==> config.mk <==
export PLATFORM = ihp-sg13g2
export DESIGN_NAME = code_entry_ctrl
export DESIGN_NICKNAME = d
export VERILOG_FILES = /design/src/rtl/code_entry_ctrl.sv
export SDC_FILE = /design/constraint.sdc
export NUM_CORES = 1
export LEC_CHECK = 0
export BUFFER_PORTS_ARGS = -buffer_cell sg13g2_buf_2
export CAP_MARGIN = 20
export CORE_UTILIZATION = 36
export CTS_CLUSTER_DIAMETER = 100
export DETAILED_ROUTE_END_ITERATION = 10
export PLACE_DENSITY = 0.6
export SYNTH_ARGS = -nofsm -noshare
export SYNTH_HDL_FRONTEND = slang
export SYNTH_SLANG_ARGS = --single-unit
export TNS_END_PERCENT = 20
==> constraint.sdc <==
create_clock -name clk -period 2.49 [get_ports clk]
set_input_delay 0.3735 -clock clk [delete_from_list [all_inputs] [get_ports clk]]
set_output_delay 0.3735 -clock clk [all_outputs]
set_load 0.02 [all_outputs]
==> src/rtl/code_entry_ctrl.sv <==
// Two-digit code entry controller: synchronises a pushbutton, collects two BCD digits,
// compares them against a fixed code and drives HEX/unlock/fail/lockout indicators.
module code_entry_ctrl #(
  parameter int DIGIT_HI    = 2,
  parameter int DIGIT_LO    = 3,
  parameter int MAX_FAIL    = 3,
  parameter int LOCK_CYCLES = 50000000
) (
  input  logic       clk,
  input  logic       reset,
  input  logic       enter_n,
  input  logic [3:0] digit,
  output logic [6:0] hex1,
  output logic [6:0] hex0,
  output logic       unlock,
  output logic       fail,
  output logic       err,
  output logic       locked,
  output logic [1:0] fail_cnt
);

  localparam int CW = (LOCK_CYCLES > 1) ? $clog2(LOCK_CYCLES) : 1;
  localparam logic [6:0] SEG_BLANK = 7'b1111111;
  localparam logic [6:0] SEG_DASH  = 7'b0111111;

  typedef enum logic [2:0] {IDLE, GOT_HI, CHECK, OPEN, LOCKOUT} state_t;

  state_t          state_q, state_d;
  logic            s1_q, s2_q, s3_q;
  logic [3:0]      hi_q, hi_d, lo_q, lo_d;
  logic [CW-1:0]   lock_cnt_q, lock_cnt_d;
  logic [1:0]      fail_cnt_q, fail_cnt_d;
  logic [6:0]      hex1_q, hex1_d, hex0_q, hex0_d;
  logic            unlock_q, unlock_d, fail_q, fail_d;
  logic            err_q, err_d, locked_q, locked_d;

  logic            press, digit_ok, code_ok, lockout_hit, lock_done;
  logic [1:0]      fail_next;

  function automatic logic [6:0] seg7(input logic [3:0] d);
    case (d)
      4'd0:    seg7 = 7'b1000000;
      4'd1:    seg7 = 7'b1111001;
      4'd2:    seg7 = 7'b0100100;
      4'd3:    seg7 = 7'b0110000;
      4'd4:    seg7 = 7'b0011001;
      4'd5:    seg7 = 7'b0010010;
      4'd6:    seg7 = 7'b0000010;
      4'd7:    seg7 = 7'b1111000;
      4'd8:    seg7 = 7'b0000000;
      4'd9:    seg7 = 7'b0010000;
      default: seg7 = SEG_BLANK;
    endcase
  endfunction

  // One press per falling edge: s3 still high while s2 has already seen the low level.
  assign press       = s3_q & ~s2_q;
  assign digit_ok    = (digit <= 4'd9);
  assign code_ok     = (hi_q == 4'(DIGIT_HI)) && (lo_q == 4'(DIGIT_LO));
  assign fail_next   = fail_cnt_q + 2'd1;
  assign lockout_hit = (fail_next == 2'(MAX_FAIL));
  assign lock_done   = (lock_cnt_q == '0);

  always_ff @(posedge clk) begin
    if (reset) begin
      s1_q       <= 1'b1;
      s2_q       <= 1'b1;
      s3_q       <= 1'b1;
      state_q    <= IDLE;
      hi_q       <= '0;
      lo_q       <= '0;
      lock_cnt_q <= '0;
      fail_cnt_q <= '0;
      hex1_q     <= SEG_BLANK;
      hex0_q     <= SEG_BLANK;
      unlock_q   <= 1'b0;
      fail_q     <= 1'b0;
      err_q      <= 1'b0;
      locked_q   <= 1'b0;
    end else begin
      s1_q       <= enter_n;
      s2_q       <= s1_q;
      s3_q       <= s2_q;
      state_q    <= state_d;
      hi_q       <= hi_d;
      lo_q       <= lo_d;
      lock_cnt_q <= lock_cnt_d;
      fail_cnt_q <= fail_cnt_d;
      hex1_q     <= hex1_d;
      hex0_q     <= hex0_d;
      unlock_q   <= unlock_d;
      fail_q     <= fail_d;
      err_q      <= err_d;
      locked_q   <= locked_d;
    end
  end

  always_comb begin
    state_d    = state_q;
    hi_d       = hi_q;
    lo_d       = lo_q;
    lock_cnt_d = lock_cnt_q;
    fail_cnt_d = fail_cnt_q;
    case (state_q)
      IDLE: if (press && digit_ok) begin
        hi_d    = digit;
        state_d = GOT_HI;
      end
      GOT_HI: if (press && digit_ok) begin
        lo_d    = digit;
        state_d = CHECK;
      end
      CHECK: begin
        if (code_ok) begin
          state_d    = OPEN;
          fail_cnt_d = '0;
        end else begin
          fail_cnt_d = fail_next;
          if (lockout_hit) begin
            state_d    = LOCKOUT;
            lock_cnt_d = CW'(LOCK_CYCLES - 1);
          end else begin
            state_d = IDLE;
          end
        end
      end
      OPEN: if (press) state_d = IDLE;
      LOCKOUT: begin
        if (lock_done) begin
          state_d    = IDLE;
          fail_cnt_d = '0;
        end else begin
          lock_cnt_d = lock_cnt_q - 1'b1;
        end
      end
      default: state_d = IDLE;
    endcase
  end

  // Output registers are loaded from the transition being taken, so they line up with state_q.
  always_comb begin
    hex1_d   = hex1_q;
    hex0_d   = hex0_q;
    unlock_d = (state_d == OPEN);
    locked_d = (state_d == LOCKOUT);
    fail_d   = (state_q == CHECK) && !code_ok;
    err_d    = press && !digit_ok && ((state_q == IDLE) || (state_q == GOT_HI));
    case (state_q)
      IDLE:   if (press && digit_ok) hex1_d = seg7(digit);
      GOT_HI: if (press && digit_ok) hex0_d = seg7(digit);
      CHECK: if (!code_ok) begin
        hex1_d = lockout_hit ? SEG_DASH : SEG_BLANK;
        hex0_d = lockout_hit ? SEG_DASH : SEG_BLANK;
      end
      OPEN: if (press) begin
        hex1_d = SEG_BLANK;
        hex0_d = SEG_BLANK;
      end
      LOCKOUT: if (lock_done) begin
        hex1_d = SEG_BLANK;
        hex0_d = SEG_BLANK;
      end
      default: begin
        hex1_d = SEG_BLANK;
        hex0_d = SEG_BLANK;
      end
    endcase
  end

  assign hex1     = hex1_q;
  assign hex0     = hex0_q;
  assign unlock   = unlock_q;
  assign fail     = fail_q;
  assign err      = err_q;
  assign locked   = locked_q;
  assign fail_cnt = fail_cnt_q;

endmodule

==> qor.yml, run 1 <==
logic_synthesis:
  syn_area_sq_um: 6210
  synth.distinct_cells: 30
  yosysSeqAreaShare: 0.465
  synth.avg_cell_area_sq_um: 15.5
  synth_top_flop_cell: "dfrbpq_1"
  ys_warn_count: 1
  synth_cells: 402
  ys_seq_elements: 59
clock_network:
  cts_max_level: 4
  cts_tree: "done"
  clk_pin_slew_ns: 0.03
  clk_path_buf_depth: 2
  clock_sinks: 59
  cts-root-buf: "buf_4"
  cts_resized: 0
  ctsHoldBuffers: 0
  post_cts.repair.setup_buffers: 0
  clkLatencyLatePin_ns: 0.33
  cts_buffers: 17
critical_path:
  cp-endpoint: "hex0[6]"
  critPathLaunchType: "flip-flop"
  ff2ff_setup_slack_ns: 0.58
  rr_startpoint: "lock_cnt_q[0]"
  crit_type: "reg2reg"
  endpoint_kind: "flip-flop"
  worst-path-max-fanout: 8
  crit_start: "lock_cnt_q[0]"
  arrival_ns: 2.12
  r2r_end: "hex0[6]"
  critPathRequiredTime_ns: 2.71
  r2r_cells: 7
global_routing:
  grt.total_usage: 0.0572
  antenna_found_initial: 0
  globalRoute.totalOverflow: 0
  grt_pass1_vias: 3011
  grt_pass1_wl_microns: 18300
  grt_max_degree: 17
placement:
  place.port_buffers: 26
  dp_cells: 489
  placed_area_sq_um: 6860
  place_hpwl_microns: 8610
  dpl_worst_slack_ns: 0.571
  gp_congestion: 0.477
power:
  power.total_w: 0.00210
  vdd_drop_max_uv: 4430
  leakage_nw: 630
  powerDensity_nw_per_um2: 289
routing:
  drtIter0Drc: 144
  vias: 3046
  drc: 0
  drt_pass1_iterations: 4
  wire_per_inst_microns: 22.0
  antenna_left: 0
  vias_per_cell: 5.96
  wirelength_microns: 11200
finish:
  area_growth_pct: 17.2
  drive_gt1_frac: 0.0939
  num-fill-cells: 1042
  nets: 515
  antenna_cells: 0
  stdcell_area_sq_um: 7280
  fin_cells: 511
die:
  die_w_microns: 166
  io_pins: 27
  row_count: 34
  n_tap_cell: 0
  die_h_microns: 166
  initial_utilization: 0.369
  dieArea_sq_um: 27700
  core_sq_um: 16800
run_status:
  status: "finished with violations"
  violations: "fanout limit"
sta:
  fin_ws_ns: 0.583
  setup_viol: 0
  period_share: 0.766
  fmax_ghz: 0.525
  clock-skew-final_ns: 0.00555
  relSlewSlack: 0.794
  hold_violations: 0
  rsz0062_at_grt: "no"
  period_needed_ns: 1.91
  maxSlewViolCount: 0
  drv_fanout: 1
  tightest_slew_ns: 0.518
  setup_tns_ns: 0
min_path:
  holdCritPathClass: "in2reg"
run:
  maxCapViolCount: 0
placed cells by master, fill, tap and decap left out:
master    synthesis  routed
nor2_1           26      26
o21ai_1          24      24
and4_1            1       1
xnor2_1           2       2
buf_8             0      16
or4_1             3       3
and3_1            3       3
nor4_1           14      14
nand2_1          39      39
nand3b_1          3       3
a21oi_1          34      34
buf_2             1      27
mux2_1           16      16
nor4_2            2       2
nor2b_1           4       4
nand2b_1          8       8
a221oi_1         16      16
dfrbpq_1         59      59
a21o_1            5       5
or2_1            23      23
nand3_1          24      24
nand4_1           8       8
or3_1            10      10
tiehi             1      59
nor3_1           14      14
buf_1            22      29
nor3_2            2       2
and2_1           10      10
buf_4             4       1
inv_1            21      26
a22oi_1           3       3
cells in the mapped netlist, types with 10 or more instances:
library cell / n / area share
a21oi_1: 34 / 0.050
inv_1: 21 / 0.018
or3_1: 10 / 0.020
buf_1: 22 / 0.026
nand2_1: 39 / 0.046
o21ai_1: 24 / 0.035
and2_1: 10 / 0.015
nor2_1: 26 / 0.030
or2_1: 23 / 0.034
dfrbpq_1: 59 / 0.47
mux2_1: 16 / 0.047
nand3_1: 24 / 0.035
nor4_1: 14 / 0.025
nor3_1: 14 / 0.020
a221oi_1: 16 / 0.037
cell type report:
| type | count | area, sq um | area share |
|---|---|---|---|
| clock inverters | 5 | 27.2 | 0.00374 |
| clock buffers | 17 | 392 | 0.0538 |
| flip-flops and latches | 59 | 2890 | 0.397 |
| tie cells | 59 | 428 | 0.0588 |
| inverters | 21 | 114 | 0.0157 |
| multi-input cells | 294 | 2980 | 0.409 |
| repair buffers | 56 | 455 | 0.0625 |
per-stage QoR:
stage	hold WS [ns]	utilization
floorplan	0.266	-
CTS	0.191	0.432
global placement	0.269	0.408
finish	0.207	0.432
global route	0.179	0.432
detailed placement	0.273	0.408
critical path, stage by stage (launching register included):
cell      delay (ns)
dfrbpq_1        0.22
or4_1           0.30
or3_1           0.27
or3_1           0.23
buf_1           0.17
a221oi_1        0.18
buf_1           0.22
mux2_1          0.20
worst min path at each step:
stage | from | end | slack (ns) | depth (start not counted)
after global routing | enter_n | s1_q | 0.18 | 2
final | enter_n | s1_q | 0.21 | 2
after detailed placement | s1_q | s2_q | 0.27 | 1
after global placement | s1_q | s2_q | 0.27 | 1
after CTS | enter_n | s1_q | 0.19 | 2
after floorplan | s1_q | s2_q | 0.27 | 1
flip-flops by register name (all words and copies together) (netlist names):
register and cells:
hex1 7, lock_cnt_q 26, hex0 7, state_q 3
s2_q 1, unlock 1, err 1, fail 1
lo_q 4, hi_q 4, s3_q 1, fail_cnt 2
s1_q 1
power breakdown:
part	total, W	switching (W)	internal (W)
Combinational	0.0000772	0.0000525	0.0000246
Sequential	0.00126	0.00000219	0.00125
Clock	0.000770	0.000280	0.000489
layer usage:
metal	GRT usage	wire length [microns]	vias to the layer above
Metal5	0	0	-
Metal4	0	419	0
Metal3	0.0878	4840	72
Metal2	0.148	5980	1343
Metal1	-	-	1631
kinds of logic (layout without fill, tap and decap cells):
kind of cell / count (synthesis) / count (layout) / share of synthesized area
buf+inv: 48 / 99 / 0.0549
flops: 59 / 59 / 0.465
xor+xnor: 2 / 2 / 0.00467
other cells: 1 / 59 / 0.00117
compound gates: 82 / 82 / 0.138
simple gates: 194 / 194 / 0.290
mux: 16 / 16 / 0.0467
Power figures use the tool's default switching activity.
==> run 2, diff against run 1 <==
--- a/config.mk
+++ b/config.mk
@@ -10,7 +10,7 @@
 export CORE_UTILIZATION = 36
 export CTS_CLUSTER_DIAMETER = 100
 export DETAILED_ROUTE_END_ITERATION = 10
-export PLACE_DENSITY = 0.6
+export PLACE_DENSITY = 0.62
 export SYNTH_ARGS = -nofsm -noshare
 export SYNTH_HDL_FRONTEND = slang
 export SYNTH_SLANG_ARGS = --single-unit
==> constraint.sdc (replaced) <==
create_clock -name clk -period 1.6 [get_ports clk]
set_input_delay 0.24 -clock clk [delete_from_list [all_inputs] [get_ports clk]]
set_output_delay 0.24 -clock clk [all_outputs]
set_load 0.02 [all_outputs]
==> qor.yml, run 2 (synthesis gave the netlist of run 1 again) <==
run_status:
  status: "finished with violations"
  violations: "fanout limit"
sta:
  fmax_ghz: 0.679  # +30%
  rsz0062_at_grt: "no"
  tightest_slew_ns: 0.305  # -0.212 ns
  period_share: 0.920  # +0.154
  maxSlewViolCount: 0  # unchanged
  relSlewSlack: 0.878  # +0.0847
  hold_violations: 0  # unchanged
  fin_ws_ns: 0.128  # -0.456 ns
  clock-skew-final_ns: 0.00396  # -0.00159 ns
  setup_tns_ns: 0  # unchanged
  setup_viol: 0  # unchanged
  period_needed_ns: 1.47  # -0.434 ns
  drv_fanout: 1  # unchanged
finish:
  multi_input_area_sq_um: 2980  # unchanged
  antenna_cells: 0  # unchanged
  area_growth_pct: 19.4
  largest_reg_flops: 26  # unchanged
  largest_register: "lock_cnt_q"
  nets: 532  # +3.3%
  final_cell_mix: "59 x dfrbpq_1, 59 x tiehi, 40 x buf_1"
  drive_gt1_frac: 0.102  # +0.00834
  stdcell_area_sq_um: 7420  # +1.8%
  final-seq-area_sq_um: 2890  # unchanged
  num-fill-cells: 1031  # -1.1%
power:
  vdd_drop_max_uv: 10300  # +130%
  leakage_nw: 622  # -1.4%
  power.total_w: 0.00329  # +56%
  powerDensity_nw_per_um2: 443  # +53%
clock_network:
  cts_max_level: 4  # unchanged
  cts-root-buf: "buf_4"
  cts_buffers: 17  # unchanged
  cts_tree: "done"
  clk_path_buf_depth: 2  # unchanged
  clk_pin_slew_ns: 0.03  # about the same
  ctsHoldBuffers: 0  # unchanged
  clock_sinks: 59  # unchanged
  clkLatencyLatePin_ns: 0.34  # about the same
critical_path:
  critPathLaunchType: "flip-flop"
  arrival_ns: 1.69  # -0.43 ns
  worst-path-max-fanout: 7  # -1
  endpoint_kind: "flip-flop"
  crit_type: "reg2reg"
  critPathRequiredTime_ns: 1.82  # -0.89 ns
die:
  dieArea_sq_um: 27700  # unchanged
  n_tap_cell: 0  # unchanged
  io_pins: 27  # unchanged
  initial_utilization: 0.369  # unchanged
  die_h_microns: 166  # unchanged
  die_w_microns: 166  # unchanged
  row_count: 34  # unchanged
  core_sq_um: 16800  # unchanged
global_routing:
  antenna_found_initial: 0  # unchanged
  grt_pass1_wl_microns: 19400  # +5.8%
  grt_pass1_vias: 3124  # +3.8%
  globalRoute.totalOverflow: 0  # unchanged
  grt.total_usage: 0.0613  # +0.00412
  grt_max_degree: 17  # unchanged
min_path:
  holdCritPathClass: "in2reg"
routing:
  drt_pass1_iterations: 4  # unchanged
  metal2_length_microns: 6170  # +3.1%
  vias_per_cell: 6.05  # +1.4%
  vias: 3192  # +4.8%
  drc: 0  # unchanged
  drtIter0Drc: 173  # +20%
  wl_metal4_microns: 513  # +22%
  metal3_length_microns: 5240  # +8.3%
  wire_per_inst_microns: 22.6  # +2.7%
  wirelength_microns: 11900  # +6.1%
  antenna_left: 0  # unchanged
  highest_layer: "Metal4"
placement:
  placed_area_sq_um: 6990  # +1.9%
  place.port_buffers: 26  # unchanged
  gp_congestion: 0.477  # about the same
  place_hpwl_microns: 9170  # +6.6%
  dpl_worst_slack_ns: 0.0773  # -0.493 ns
run:
  maxCapViolCount: 0  # unchanged
## run 2: critical path, stage by stage (launching register included)
cell      delay [ns]
dfrbpq_1        0.21
or4_1           0.27
or3_1           0.16
or3_1           0.18
a221oi_1        0.18
buf_2           0.18
mux2_1          0.18
## run 2: worst paths after layout
kind	from	endpoint	slack, ns	cells past startpoint
setup / recovery	lock_cnt_q[6]	hex0[0]	0.13	6
hold / removal	enter_n	s1_q	0.07	2
setup reg to reg	lock_cnt_q[6]	hex0[0]	0.13	6
hold reg to reg	s1_q	s2_q	0.28	1
## run 2: final cells by class
type,count,share of cell area
Multi-Input combinational cell,294,0.401
Sequential cell,59,0.390
Clock inverter,5,0.00367
Timing Repair Buffer,73,0.0795
Inverter,21,0.0154
Clock buffer,17,0.0528
Tie cell,59,0.0577
## run 2: timing repair
| item | 4_1_cts | 5_1_grt |
|---|---|---|
| resized for setup | 0 | 3 |
| setup buffers | 0 | 0 |
| setup endpoints to repair | 0 | 18 |
## run 2: power breakdown
| group | total [W] | internal (W) | switching, W |
|---|---|---|---|
| Combinational | 0.000123 | 0.0000392 | 0.0000839 |
| Sequential | 0.00196 | 0.00195 | 0.00000351 |
| Clock | 0.00121 | 0.000762 | 0.000446 |
## run 2: stage by stage
| stage | hold WS (ns) | util | cells |
|---|---|---|---|
| after floorplan | 0.266 | - | 460 |
| after global placement | 0.269 | 0.415 | 506 |
| after detailed placement | 0.271 | 0.415 | 506 |
| after CTS | 0.0541 | 0.440 | 528 |
| after global routing | 0.0476 | 0.440 | 528 |
| final | 0.0683 | 0.440 | 528 |
## run 2: routing by layer
| layer | vias to the layer above | GRT usage |
|---|---|---|
| Metal3 | 107 | 0.0958 |
| Metal2 | 1418 | 0.155 |
| Metal1 | 1667 | - |
| Metal5 | - | 0 |
| Metal4 | 0 | 0.000982 |
==> run 3, diff against run 2 <==
--- a/config.mk
+++ b/config.mk
@@ -5,6 +5,7 @@
 export SDC_FILE = /design/constraint.sdc
 export NUM_CORES = 1
 export LEC_CHECK = 0
+export ABC_AREA = 1
 export BUFFER_PORTS_ARGS = -buffer_cell sg13g2_buf_2
 export CAP_MARGIN = 20
 export CORE_UTILIZATION = 36
==> qor.yml, run 3 <==
run_status:
  status: "finished with violations"
  violations: "fanout limit"
power:
  p_sw_frac: 0.160  # -0.00211
  vdd_drop_max_uv: 6890  # -33%
  leakage_nw: 567  # -8.8%
  p_sw_w: 0.000529  # -0.78%
  p_int_w: 0.00278  # +0.79%
  seqPwrFrac: 0.599  # +0.004
  powerDensity_nw_per_um2: 463  # +4.5%
  clock_power_share: 0.361  # -0.007
  combPwrFrac: 0.039  # +0.002
critical_path:
  worst-path-max-fanout: 6  # -1
  endpoint_kind: "flip-flop"
  crit_type: "reg2reg"
  critPathLaunchType: "flip-flop"
  critPathRequiredTime_ns: 1.81  # about the same
  arrival_ns: 1.74  # +0.05 ns
  ff2ff_setup_slack_ns: 0.07  # -0.06 ns
clock_network:
  clk_path_buf_depth: 2  # unchanged
  cts_tree: "done"
  ctsHoldBuffers: 0  # unchanged
  clkLatencyLatePin_ns: 0.33  # about the same
  cts_max_level: 4  # unchanged
  cts-root-buf: "buf_4"
  clock_sinks: 59  # unchanged
  cts_buffers: 17  # unchanged
  clk_pin_slew_ns: 0.03  # about the same
finish:
  drive_gt1_frac: 0.117  # +0.0145
  fin_cells: 548  # +3.8%
  largest_reg_flops: 26  # unchanged
  nets: 552  # +3.8%
  antenna_cells: 0  # unchanged
  area_growth_pct: 23.0
  largest_register: "lock_cnt_q"
  final_cell_mix: "92 x nand2_1, 65 x nand3_1, 59 x tiehi"
  num-fill-cells: 978  # -5.1%
  fin_util: 0.453  # +0.0126
  final_common_cell: "nand2_1"
routing:
  wl_metal4_microns: 166  # -68%
  drtIter0Drc: 135  # -22%
  metal2_length_microns: 5890  # -4.5%
  drc: 0  # unchanged
  metal3_length_microns: 4390  # -16%
  wire_per_inst_microns: 19.1  # -16%
  vias_per_cell: 5.35  # -11%
  vias: 2934  # -8.1%
  antenna_left: 0  # unchanged
  drt_pass1_iterations: 4  # unchanged
  wirelength_microns: 10400  # -12%
die:
  io_pins: 27  # unchanged
  n_tap_cell: 0  # unchanged
  die_w_microns: 162  # -2.7%
  core_sq_um: 15700  # -6.5%
  dieArea_sq_um: 26200  # -5.3%
  row_count: 33  # -2.9%
  die_h_microns: 162  # -2.7%
  initial_utilization: 0.368  # -0.000749
global_routing:
  globalRoute.totalOverflow: 0  # unchanged
  grt_max_degree: 17  # unchanged
  grt_pass1_wl_microns: 17000  # -12%
  grt.total_usage: 0.0564  # -0.00484
  antenna_found_initial: 0  # unchanged
  grt_pass1_vias: 2891  # -7.5%
sta:
  period_needed_ns: 1.53  # +0.0563 ns
  clock-skew-final_ns: 0.00457  # +0.000608 ns
  rsz0062_at_grt: "yes"
  relSlewSlack: 0.869  # -0.00942
  period_share: 0.955  # +0.0352
  tightest_slew_ns: 0.329  # +0.0236 ns
  hold_violations: 0  # unchanged
  setup_viol: 0  # unchanged
  drv_fanout: 1  # unchanged
  fmax_ghz: 0.654  # -3.7%
  maxSlewViolCount: 0  # unchanged
logic_synthesis:
  synth_top_area_cell: "dfrbpq_1"
  synth.distinct_cells: 25  # -17%
  netlist.area_leader.share: 0.498  # +0.0333
  synth.avg_cell_area_sq_um: 14.0  # -9.2%
  synth_top_flop_cell: "dfrbpq_1"
  synthTopCellsByCount: "93 x nand2_1, 65 x nand3_1, 59 x dfrbpq_1"
  synth.most_common_cell: "nand2_1"
  ys_warn_count: 1  # unchanged
  syn_area_sq_um: 5800  # -6.7%
  yosysSeqAreaShare: 0.498  # +0.0333
  synthTopCellsByArea: "dfrbpq_1 50%, nand2_1 12%, nand3_1 10%, a21oi_1 8.1%, inv_1 3.9%"
  synth_cells: 413  # +2.7%
  ys_seq_elements: 59  # unchanged
placement:
  place.port_buffers: 26  # unchanged
  dp_cells: 516  # +2.0%
  gp_congestion: 0.436  # -8.7%
  place_hpwl_microns: 7820  # -15%
min_path:
  holdCritPathClass: "in2reg"
run:
  maxCapViolCount: 0  # unchanged
[run 3: cell types whose count changed in the layout (fill, tap and decap cells not counted), moves of 10 or more]
cell	before	now
a221oi_1	16	0
a21oi_1	34	51
mux2_1	16	0
or3_1	10	0
or2_1	23	0
inv_1	26	47
nand2_1	39	92
nand3_1	24	65
[run 3: per-stage QoR]
step                      power, W  worst slack (ns)  cell area [sq um]  TNS [ns]  hold WS [ns]
final                      0.00331            0.0717               7130         0        0.0688
after global routing       0.00343           -0.0644               7130    -0.592        0.0344
after CTS                  0.00334            0.0568               7000         0        0.0538
after detailed placement   0.00213            0.0737               6580         0         0.260
after global placement     0.00213             0.142               6580         0         0.256
after floorplan            0.00208             0.135               6220         0         0.253
[run 3: worst paths after layout]
check | depth (start not counted) | to | startpoint
max | 12 | lock_cnt_q[17] | lock_cnt_q[0]
min | 2 | s1_q | enter_n
max reg2reg | 12 | lock_cnt_q[17] | lock_cnt_q[0]
min reg2reg | 1 | s2_q | s1_q
[run 3: routing by layer]
layer / part of all wire / GRT usage / vias to the layer above
Metal1: - / - / 1619
Metal2: 0.56 / 0.144 / 1275
Metal3: 0.42 / 0.0877 / 40
Metal4: 0.016 / 0 / 0
Metal5: 0 / 0 / -
[run 3: kinds of logic (layout without fill, tap and decap cells)]
logic type,Yosys count,after routing,synth area share
and+or+nand+nor,222,222,0.317
AOI/OAI and AO/OA,69,69,0.109
DFF,59,59,0.498
buffers and inverters,59,136,0.0670
xor gates and xnor gates,3,3,0.00751
other,1,59,0.00125
[run 3: what timing repair did]
action                                  4_1_cts  5_1_grt
resized for setup                             0       14
endpoints found under the setup margin        0       39
setup buffers                                 0       10
[run 3: critical path, stage by stage (launching register included)]
cell	delay [ns]
dfrbpq_2	0.19
nor2_2	0.06
nand3_1	0.16
nor3_2	0.13
nand3_1	0.13
nor3_2	0.12
nand3_1	0.10
nand2_2	0.09
nand2_2	0.15
buf_1	0.11
buf_1	0.08
nand2_2	0.03
a21oi_2	0.05
[run 3: cell type report]
type / instances / area, sq um / area share
timing repair buffer: 72 / 642 / 0.0900
multi-input combinational: 294 / 2520 / 0.354
inverter: 42 / 229 / 0.0320
sequential: 59 / 2890 / 0.406
clock inverter: 5 / 27.2 / 0.00381
clock buffer: 17 / 392 / 0.0549
tie: 59 / 428 / 0.0600
[run 3: power by group through the flow]
stage | logic (W) | clock network [W] | registers (W)
after detailed placement | 0.000128 | 0 | 0.00200
after global placement | 0.000127 | 0 | 0.00200
after floorplan | 0.0000740 | 0 | 0.00201
after global routing | 0.000147 | 0.00130 | 0.00198
after CTS | 0.000129 | 0.00123 | 0.00198
final | 0.000129 | 0.00119 | 0.00198
